--- src/rtl/bit_serial_sub.sv ---
// Bit-serial unsigned subtractor: one full-subtractor cell and a borrow flop,
// LSB first, N+1 cycles per operation including the one-cycle DONE state.
module bit_serial_sub #(
    parameter int N = 5
) (
    input  logic         clk,
    input  logic         rst,
    input  logic         start,
    input  logic [N-1:0] a,
    input  logic [N-1:0] b,
    input  logic         bin,
    output logic [N-1:0] d,
    output logic         bout,
    output logic         busy,
    output logic         done
);

    localparam int CW = $clog2(N + 1);

    typedef enum logic [1:0] {
        IDLE,
        RUN,
        DONE
    } state_t;

    state_t        state_q, state_d;
    logic [N-1:0]  a_q, a_d;
    logic [N-1:0]  b_q, b_d;
    logic          brw_q, brw_d;
    logic [N-1:0]  acc_q, acc_d;
    logic [CW-1:0] cnt_q, cnt_d;
    logic [N-1:0]  dout_q, dout_d;
    logic          bout_q, bout_d;

    logic          diff;
    logic          brw_nx;

    assign diff   = a_q[0] ^ b_q[0] ^ brw_q;
    assign brw_nx = (~a_q[0] & b_q[0]) | (~(a_q[0] ^ b_q[0]) & brw_q);

    always_comb begin
        state_d = state_q;
        a_d     = a_q;
        b_d     = b_q;
        brw_d   = brw_q;
        acc_d   = acc_q;
        cnt_d   = cnt_q;
        dout_d  = dout_q;
        bout_d  = bout_q;

        unique case (state_q)
            IDLE, DONE: begin
                if (start) begin
                    a_d     = a;
                    b_d     = b;
                    brw_d   = bin;
                    cnt_d   = '0;
                    state_d = RUN;
                end else begin
                    state_d = IDLE;
                end
            end
            RUN: begin
                a_d   = a_q >> 1;
                b_d   = b_q >> 1;
                brw_d = brw_nx;
                acc_d = {diff, acc_q[N-1:1]};
                cnt_d = cnt_q + 1'b1;
                // Result is published only once the final bit is known.
                if (cnt_q == CW'(N - 1)) begin
                    dout_d  = {diff, acc_q[N-1:1]};
                    bout_d  = brw_nx;
                    state_d = DONE;
                end
            end
            default: state_d = IDLE;
        endcase
    end

    always_ff @(posedge clk) begin
        if (rst) begin
            state_q <= IDLE;
            a_q     <= '0;
            b_q     <= '0;
            brw_q   <= 1'b0;
            acc_q   <= '0;
            cnt_q   <= '0;
            dout_q  <= '0;
            bout_q  <= 1'b0;
        end else begin
            state_q <= state_d;
            a_q     <= a_d;
            b_q     <= b_d;
            brw_q   <= brw_d;
            acc_q   <= acc_d;
            cnt_q   <= cnt_d;
            dout_q  <= dout_d;
            bout_q  <= bout_d;
        end
    end

    assign d    = dout_q;
    assign bout = bout_q;
    assign busy = (state_q == RUN);
    assign done = (state_q == DONE);

endmodule
--- config.mk ---
export PLATFORM = asap7
export DESIGN_NAME = bit_serial_sub
export DESIGN_NICKNAME = d
export VERILOG_FILES = /design/src/rtl/bit_serial_sub.sv
export SDC_FILE = /design/constraint.sdc
export NUM_CORES = 1
export LEC_CHECK = 0
export BUFFER_PORTS_ARGS = -buffer_cell BUFx2_ASAP7_75t_R
export CORE_MARGIN = 1
export CORE_UTILIZATION = 56
export CORNER = TC
export DETAILED_ROUTE_END_ITERATION = 8
export GPL_TIMING_DRIVEN = 0
export HOLD_SLACK_MARGIN = 15.0
export PLACE_DENSITY = 0.8
export SYNTH_ARGS = -nofsm -noshare
export SYNTH_HDL_FRONTEND = slang
export SYNTH_SLANG_ARGS = --single-unit
--- constraint.sdc ---
# times in ps, capacitances in fF
create_clock -name clk -period 190 [get_ports clk]
set_input_delay 19 -clock clk [delete_from_list [all_inputs] [get_ports clk]]
set_output_delay 19 -clock clk [all_outputs]
set_load 2 [all_outputs]
==> metrics, run 1 <==
detailed-placement wirelength estimate ~240 µm; clock transition at the register clock pins on the worst setup and hold paths after CTS 45 ps; final critical delay including setup and external delays 229.8 ps; logic gate share of total power 0.259; Post-Place Cell Area 21.02 µm²; leading post-synthesis cells by instance count DFFHQNx1_ASAP7_75t_R, INVx1_ASAP7_75t_R, OA21x2_ASAP7_75t_R; vias in the first global route 1470; GRT overflow 0; CTS tree done; Worst Path Arrival between 200 and 250 ps; power density cells 13190 mW/mm²; upper clock frequency limit 4351 MHz; Final Setup Violations 26; setup tns final -528.1 ps; main combinational cell family by area after synthesis compound AO/OA/AOI/OAI gates; slew at the pin with the worst max-slew slack 71.47 ps; adder and majority gate portion of the synthesized area 0.01114; synthesized-area fraction occupied by ao, oa, aoi and oai cells 0.3461; Area Growth Syn to Fin 37.07%; area of the mapped netlist 18.33 µm²; RSZ-0062 raised after global routing yes; total number of placement rows 20; clock skew after layout 4.514 ps; Simple-Gate Fraction of Synth Area 0.1122; total track usage 0.09048; total via count in the routed design 1538; max-slew violation total from the final report 0; starting utilization of the core area 0.5986; internal power of the cells between 200 and 250 µW; yosys synthesis warning count 1; Routed WL 417 µm; reported net switching power 92.08 µW; final cycle utilization of the critical path 1.210; chip height 7.720 µm; maximum number of buffers from clock root to sink 2; area occupied by multi-input gates ~9 µm²; Design Power roughly 330 µW; H-Tree Depth 1; share of the core filled with cells 0.8205; Post-Route Hold Slack 16.40 ps; First DRT Iteration DRCs 40; source-to-sink clock delay at the later pin of the worst-skew pair 52 ps; DRC violation count after routing 0; most used standard cell by instance count after synthesis DFFHQNx1_ASAP7_75t_R; CORE AREA between 30 and 40 µm²; register area 7.582 µm²; width of the chip 7.720 µm; Switching Fraction 0.2779; fill count 107; first-pass GRT wire length 680 µm; net count of the mapped netlist 150; final-stage net count 208; critical path endpoint category primary output; first drt pass iteration count 2; required time of the critical path approximately 170 ps; kind of critical path register to primary output; Clk pwr share 0.209; failing checks setup timing; critical path fanouts, max 4; pin count of the biggest net entering global routing 16; post-synthesis area per instance 0.1358 µm²; vias per std cell 6.629; DIE AREA approximately 60 µm²; part of the Yosys area used for sequential elements 0.4137; share of total power in sequential cells 0.532; Maximum Capacitance Violations 0; cell types with the largest area share after synthesis DFFHQNx1_ASAP7_75t_R, OA211x2_ASAP7_75t_R, OA21x2_ASAP7_75t_R, AOI221x1_ASAP7_75t_R, INVx1_ASAP7_75t_R; Hold Fails Final Rpt 0; fraction of synthesized cell area in xor and xnor cells 0; leading register cell type out of synthesis DFFHQNx1_ASAP7_75t_R; final critical-path setup slack -39.84 ps; post-synthesis cell count between 100 and 150; share of the synthesized area in the top cell type 0.4137; result of the run complete, but fails checks; number of buffers inserted during clock tree synthesis 3; final antenna-violating net count 0; routability congestion estimate 0.5014; DR WL/cell 1.797 µm; number of top-level pins 22; static leakage power ~24 nW; critical path startpoint category register; antenna cells 0; worst min-delay path category primary input to register; clock net sink count 26; synth unique cells 22; buffers added on ports 21; Synth Register Bits 26; clock root buffer BUFx2_ASAP7_75t_R; Worst slew margin 0.7766; Synth area leader DFFHQNx1_ASAP7_75t_R; Non-Filler Cell Area, Final about 25 µm²; proportion of synthesized flip-flops having asynchronous set or reset 0; Worst IR Drop VDD 10.95 mV; share of post-route cells with drive strength above 1 0.5521
[routing by layer]
layer	routed length, µm	track usage	share of wire
M2	149	0.1983	0.36
M3	207	0.1858	0.50
M4	44	0.02453	0.11
M5	15	0.03219	0.036
M6	0	0	0
M7	0	0	0
[kinds of logic (layout without fill, tap and decap cells)]
| kind of cell | after synthesis | after routing |
|---|---|---|
| AOI/OAI and AO/OA | 49 | 49 |
| buffers and inverters | 37 | 93 |
| adders and majority gates | 1 | 1 |
| DFF | 26 | 26 |
| and+or+nand+nor | 22 | 23 |
[placed cells by master (no fill, tap or decap)]
cell type / count
OA211x2_ASAP7_75t_R: 13
AND3x1_ASAP7_75t_R: 11
FAx1_ASAP7_75t_R: 1
BUFx4f_ASAP7_75t_R: 1
BUFx12f_ASAP7_75t_R: 2
AOI211x1_ASAP7_75t_R: 4
NOR2x1_ASAP7_75t_R: 2
AOI21x1_ASAP7_75t_R: 1
AOI221x1_ASAP7_75t_R: 6
INVx1_ASAP7_75t_R: 21
AND2x4_ASAP7_75t_R: 3
DFFHQNx1_ASAP7_75t_R: 26
AND5x1_ASAP7_75t_R: 1
BUFx6f_ASAP7_75t_R: 10
BUFx3_ASAP7_75t_R: 9
AO21x1_ASAP7_75t_R: 1
INVx2_ASAP7_75t_R: 4
NAND2x2_ASAP7_75t_R: 3
AND4x1_ASAP7_75t_R: 1
OA21x2_ASAP7_75t_R: 14
AO32x1_ASAP7_75t_R: 9
INVx3_ASAP7_75t_R: 1
OA31x2_ASAP7_75t_R: 1
BUFx2_ASAP7_75t_R: 45
OR4x1_ASAP7_75t_R: 2
[area by class of cell]
class	instances	share of cell area
plain buffers	12	0.05804
well taps	40	0.04643
flip-flops and latches	26	0.3018
multi-input cells	73	0.3575
clock inverters	1	0.002902
repair buffers	52	0.1788
clock buffers	3	0.008706
inverters	25	0.04585
[final timing paths]
check,end,cells after the start,slack [ps],from
max,busy,5,-40,state_q[0]
min,a_q[1],4,16,a[1]
max reg2reg,cnt_q[1],7,-37,state_q[0]
min reg2reg,d[4],1,57,d[4]
[worst max-delay path, cell delays in order, from the launching register on]
cell	delay (ps)
DFFHQNx1_ASAP7_75t_R	77
INVx2_ASAP7_75t_R	19
BUFx6f_ASAP7_75t_R	22
NAND2x2_ASAP7_75t_R	13
INVx2_ASAP7_75t_R	10
BUFx6f_ASAP7_75t_R	17
[power groups by stage]
stage                     logic (mW)  registers [mW]  clock network (mW)
after floorplan               0.0454           0.183                   0
after global placement        0.0551           0.183                   0
after detailed placement      0.0558           0.183                   0
after CTS                     0.0801           0.176              0.0695
after global routing          0.0888           0.177              0.0733
final                         0.0859           0.176              0.0693
[through the flow]
stage,instances,worst slack (ps)
global route,232,-47.86
CTS,229,-36.13
detailed placement,196,-9.580
finish,232,-39.84
floorplan,135,3.977
global placement,196,-9.181
[repair_timing]
action	CTS	global route
hold buffers	17	1
endpoints found under the setup margin	24	28
endpoints found under the hold margin	23	1
cloned	3	0
gates resized for setup	30	5
setup buffers	9	4
pin swaps	1	7
[sequential cells by signal, summed over array words and instances, names as in the netlist]
register  count
cnt_q         3
a_q           5
brw_q         1
b_q           5
state_q       2
acc_q         4
bout          1
d             5
(Power assumes the default switching activity.)
==> run 2: changes to the inputs <==
Settings changed: ABC_CLOCK_PERIOD_IN_PS from default to 190, CORE_MARGIN 1 to default, SETUP_SLACK_MARGIN from default to 20.0.
==> run 2 against run 1 <==
Against the previous run: the run still ends with setup timing unresolved; critical path depth is the same; final cell count grew 2.2%; sequential share of layout area shrank 0.53 points; die area is the same; cell area grew 2.0%; utilization grew 1.6 points; routed wire length shrank 0.24%.
==> metrics, run 2 (synthesis gave the netlist of run 1 again) <==
critical path startpoint category register; width of the chip approximately 7.7 µm; minimum setup slack after placement -5.624 ps; result of the run complete, but fails checks; maximum number of buffers from clock root to sink 2; required time of the critical path around 170 ps; clock net sink count 26; share of post-route cells with drive strength above 1 0.5635; clock root buffer BUFx2_ASAP7_75t_R; number of top-level pins 22; CP startpoint state_q[0]; start point of the worst min-delay path a[1]; final cycle utilization of the critical path 1.241; CP Cell Sequence BUFx3 > BUFx6f > BUFx12f > AND2x4 > BUFx6f; vias per std cell ~6.8; clock skew after layout 5.355 ps; static leakage power between 20 and 30 nW; DRC violation count after routing 0; critical path fanouts, max 3; source-to-sink clock delay at the later pin of the worst-skew pair 53 ps; critical path endpoint category primary output; clock transition at the register clock pins on the worst setup and hold paths after CTS 46 ps; buffers added on ports 21; placed cell count roughly 200; final critical-path setup slack -45.76 ps; First DRT Iteration DRCs 37; RSZ-0062 raised after global routing yes; number of buffers inserted during clock tree synthesis 3; final critical delay including setup and external delays 235.8 ps; final-stage net count about 210; routability congestion estimate about 0.48; Buf/Inv on CP 4; pin count of the biggest net entering global routing 15; Routed WL 416 µm; worst min-delay path category primary input to register; first drt pass iteration count 2; total number of placement rows 20; Finished Layout Cells 237; total track usage 0.08200; final antenna-violating net count 0; highest cell delay on the worst timing path 67 ps; CP dominant cell by count BUFx6f_ASAP7_75t_R; upper clock frequency limit 4242 MHz; Hold Fails Final Rpt 0; CORE AREA 30.62 µm²; detailed-placement wirelength estimate 247.4 µm; failing checks setup timing; H-Tree Depth 1; starting utilization of the core area 0.5986; GRT overflow 0; Design Power 336.2 µW; Worst slew margin 0.8055; kind of critical path register to primary output; Non-Filler Cell Area, Final 25.62 µm²; antenna cells 0; delay-heaviest family, CP buffers and inverters; startpoint of the worst register-to-register path state_q[0]; Worst Path Arrival about 220 ps; most frequent standard cell in the layout excluding fill and tap cells BUFx2_ASAP7_75t_R; Post-Place Cell Area 21.33 µm²; Maximum Capacitance Violations 0; total via count in the routed design ~1600; DR WL/cell between 1.5 and 2 µm; slew at the pin with the worst max-slew slack a little over 60 ps; max-slew violation total from the final report 0; first-pass GRT wire length 628 µm; most used cells in the layout excluding fill and tap cells BUFx2_ASAP7_75t_R, DFFHQNx1_ASAP7_75t_R, INVx1_ASAP7_75t_R; DIE AREA 59.60 µm²; vias in the first global route roughly 1400; Area Growth Syn to Fin 39.78%; Final Setup Violations 18; chip height 7.720 µm; CTS tree done; power density cells 13130 mW/mm²; Worst IR Drop VDD 8.934 mV; cell at the slowest stage of the critical path DFFHQNx1_ASAP7_75t_R
==> run 2: stage by stage <==
stage / TNS, ps / hold WS, ps / utilization
floorplan: 0 / 17.11 / -
global placement: -1.859 / 36.95 / 0.6967
detailed placement: -14.52 / 38.43 / 0.6967
CTS: -400.1 / 16.27 / 0.7890
global route: -703.4 / 13.39 / 0.8367
finish: -576.2 / 15.04 / 0.8367
==> run 2: cell type report <==
type	count	area [µm²]
sequential	26	7.596
multi-input combinational	73	8.981
buffer	12	1.458
clock buffer	4	0.3353
inverter	25	1.137
fill	111	5.001
timing repair buffer	57	4.943
tap	40	1.166
==> run 2: worst min-delay path: stages <==
cell                delay, ps
BUFx2_ASAP7_75t_R          15
BUFx2_ASAP7_75t_R          17
AO32x1_ASAP7_75t_R         18
OA21x2_ASAP7_75t_R         23
==> run 2: layer usage <==
layer | GRT usage | wire length (µm) | vias up
M2 | 0.1897 | 153 | 861
M5 | 0.02217 | 15 | 0
M1 | - | - | 607
M3 | 0.1661 | 199 | 121
M7 | 0 | 0 | -
M4 | 0.02172 | 48 | 19
M6 | 0 | 0 | 0
==> run 2: power by group <==
part	switching [mW]	internal (mW)	total, mW
Combinational	0.0363	0.0480	0.0843
Clock	0.0502	0.0260	0.0761
Sequential	0.00426	0.172	0.176
Total	0.0907	0.245	0.336
==> run 2: path summary, 6_finish.rpt <==
| path | end | slack (ps) | depth (start not counted) |
|---|---|---|---|
| hold reg to reg | acc_q[4] | 58 | 1 |
| setup reg to reg | b_q[3] | -39 | 7 |
| hold / removal | a_q[1] | 15 | 4 |
| setup / recovery | done | -46 | 5 |
==> run 2: what timing repair did <==
action                                  4_1_cts  5_1_grt
setup buffers                                 9        9
gates cloned                                  1        1
hold buffers                                 15        2
endpoints found under the hold margin        22        2
gates resized for setup                      12       11
pin swaps                                     2        5
endpoints found under the setup margin       28       34
==> run 3: changes to the inputs <==
Settings changed: CORE_MARGIN from default to 2.5, GPL_ROUTABILITY_DRIVEN from default to 0.
==> run 3 against run 2 <==
Against the previous run: the flow still finishes with violations (setup timing); first-iteration DRC count shrank 27%; clock power shrank 6.6%; non-clock buffer count grew 9; die area grew 93%; clock skew shrank 0.48 ps; count of clock-buffer cells in the layout shrank 1; combinational power grew 5.6%; critical endpoint unchanged; largest power group unchanged; highest routed layer unchanged.
==> metrics, run 3 (synthesis gave the netlist of run 1 again) <==
most frequent standard cell in the layout excluding fill and tap cells BUFx2_ASAP7_75t_R; total length of routed M3 wires 245 µm; DR WL/cell 1.996 µm; static leakage power between 20 and 30 nW; total via count in the routed design roughly 1600; DIE AREA 114.9 µm²; DRC violation count after routing 0; Post-Place Cell Area 21.33 µm²; worst min-delay path category primary input to register; cell at the slowest stage of the critical path DFFHQNx1_ASAP7_75t_R; CP dominant cell by count BUFx6f_ASAP7_75t_R; failing checks setup timing; DRT M2 WL 161 µm; Worst slew margin 0.8013; highest cell delay on the worst timing path 63 ps; vias per std cell 6.624; share of post-route cells with drive strength above 1 0.6049; RSZ-0062 raised after global routing yes; final critical delay including setup and external delays 230.8 ps; maximum number of buffers from clock root to sink 2; Routed WL 489 µm; chip height 10.72 µm; total M4 wirelength after detailed routing between 50 and 60 µm; critical path startpoint category register; clock root buffer BUFx2_ASAP7_75t_R; power density cells 12680 mW/mm²; width of the chip between 10 and 15 µm; critical path fanouts, max 2; buffers added on ports 21; total track usage 0.05030; vias in the first global route 1492; critical path endpoint category primary output; slew at the pin with the worst max-slew slack 63.57 ps; clock transition at the register clock pins on the worst setup and hold paths after CTS 47 ps; Worst Path Arrival 212 ps; CTS tree done; clock skew after layout between 4 and 5 ps; Design Power 336.3 µW; First DRT Iteration DRCs 27; Worst IR Drop VDD 8.512 mV; upper clock frequency limit 4332 MHz; H-Tree Depth 1; source-to-sink clock delay at the later pin of the worst-skew pair 53 ps; most used cells in the layout excluding fill and tap cells BUFx2_ASAP7_75t_R, DFFHQNx1_ASAP7_75t_R, BUFx3_ASAP7_75t_R; max-slew violation total from the final report 0; delay-heaviest family, CP buffers and inverters; share of the core filled with cells 0.8662; total number of placement rows 20; Finished Layout Cells between 200 and 250; minimum setup slack after placement -4.585 ps; Non-Filler Cell Area, Final between 20 and 30 µm²; antenna cells 0; Post-Route Hold Slack 16.58 ps; CORE AREA 30.62 µm²; Hold Fails Final Rpt 0; placed cell count 196; first-pass GRT wire length 736 µm; first drt pass iteration count 4; required time of the critical path 171 ps; final-stage net count roughly 220; final cycle utilization of the critical path 1.215; GRT overflow 0; Buf/Inv on CP 4; Area Growth Syn to Fin 44.71%; detailed-placement wirelength estimate 284.1 µm; number of buffers inserted during clock tree synthesis 3; kind of critical path register to primary output; Maximum Capacitance Violations 0; pin count of the biggest net entering global routing 16; setup tns final -604.8 ps; number of top-level pins 22; final critical-path setup slack -40.83 ps; starting utilization of the core area 0.5986; CP Cell Sequence BUFx3 > BUFx6f > BUFx12f > AND2x4 > BUFx6f; result of the run complete, but fails checks; fill count 118; Final Setup Violations 25; final antenna-violating net count 0; clock net sink count 26
==> run 3: cell types whose count changed in the layout (fill, tap and decap cells not counted), moves of 2 or more <==
cell	previous run	this run
AND3x4_ASAP7_75t_R	0	2
BUFx6f_ASAP7_75t_R	9	14
INVx3_ASAP7_75t_R	0	2
INVx1_ASAP7_75t_R	22	20
BUFx2_ASAP7_75t_R	40	45
BUFx4f_ASAP7_75t_R	2	0
AND3x1_ASAP7_75t_R	11	8
==> run 3: path summary, 6_finish.rpt <==
kind,start,to,slack (ps),cells past startpoint
worst max-delay path,state_q[0],done,-41,5
worst min-delay path,a[2],a_q[2],17,4
worst max register to register,state_q[0],b_q[0],-31,6
worst min register to register,d[4],d[4],57,1
==> run 3: area by class of cell <==
cell class	instances	area, µm²	share of cell area
plain buffers	12	1.648	0.06212
clock buffers	3	0.2187	0.008246
clock inverters	1	0.07290	0.002749
inverters	25	1.181	0.04453
multi-input cells	72	9.083	0.3425
flip-flops and latches	26	7.596	0.2864
well taps	40	1.166	0.04398
repair buffers	66	5.555	0.2095
==> run 3: worst min-delay path, cell delays in order <==
cell                delay, ps
BUFx2_ASAP7_75t_R          15
BUFx2_ASAP7_75t_R          17
AO32x1_ASAP7_75t_R         18
OA21x2_ASAP7_75t_R         23
==> run 3: repair_timing <==
action | CTS | global route
gates resized for setup | 19 | 17
setup endpoints to repair | 33 | 34
hold buffers | 17 | 8
setup buffers | 12 | 6
gates cloned | 1 | 1
hold endpoints to repair | 22 | 8
pin swaps | 12 | 3
==> run 3: power breakdown <==
group	leakage, nW	internal, mW	total (mW)	switching (mW)
clock	0.281	0.0188	0.0711	0.0523
combinational	20.7	0.0510	0.0890	0.0380
sequential	5.84	0.171	0.176	0.00472
total	26.8	0.241	0.336	0.0950
==> run 3: routing by layer <==
layer	up-vias	global-route usage	share of wire
M4	24	0.01784	0.11
M6	0	0	0
M1	622	-	-
M3	126	0.09992	0.50
M2	851	0.1040	0.33
M7	-	0	0
M5	0	0.02310	0.055
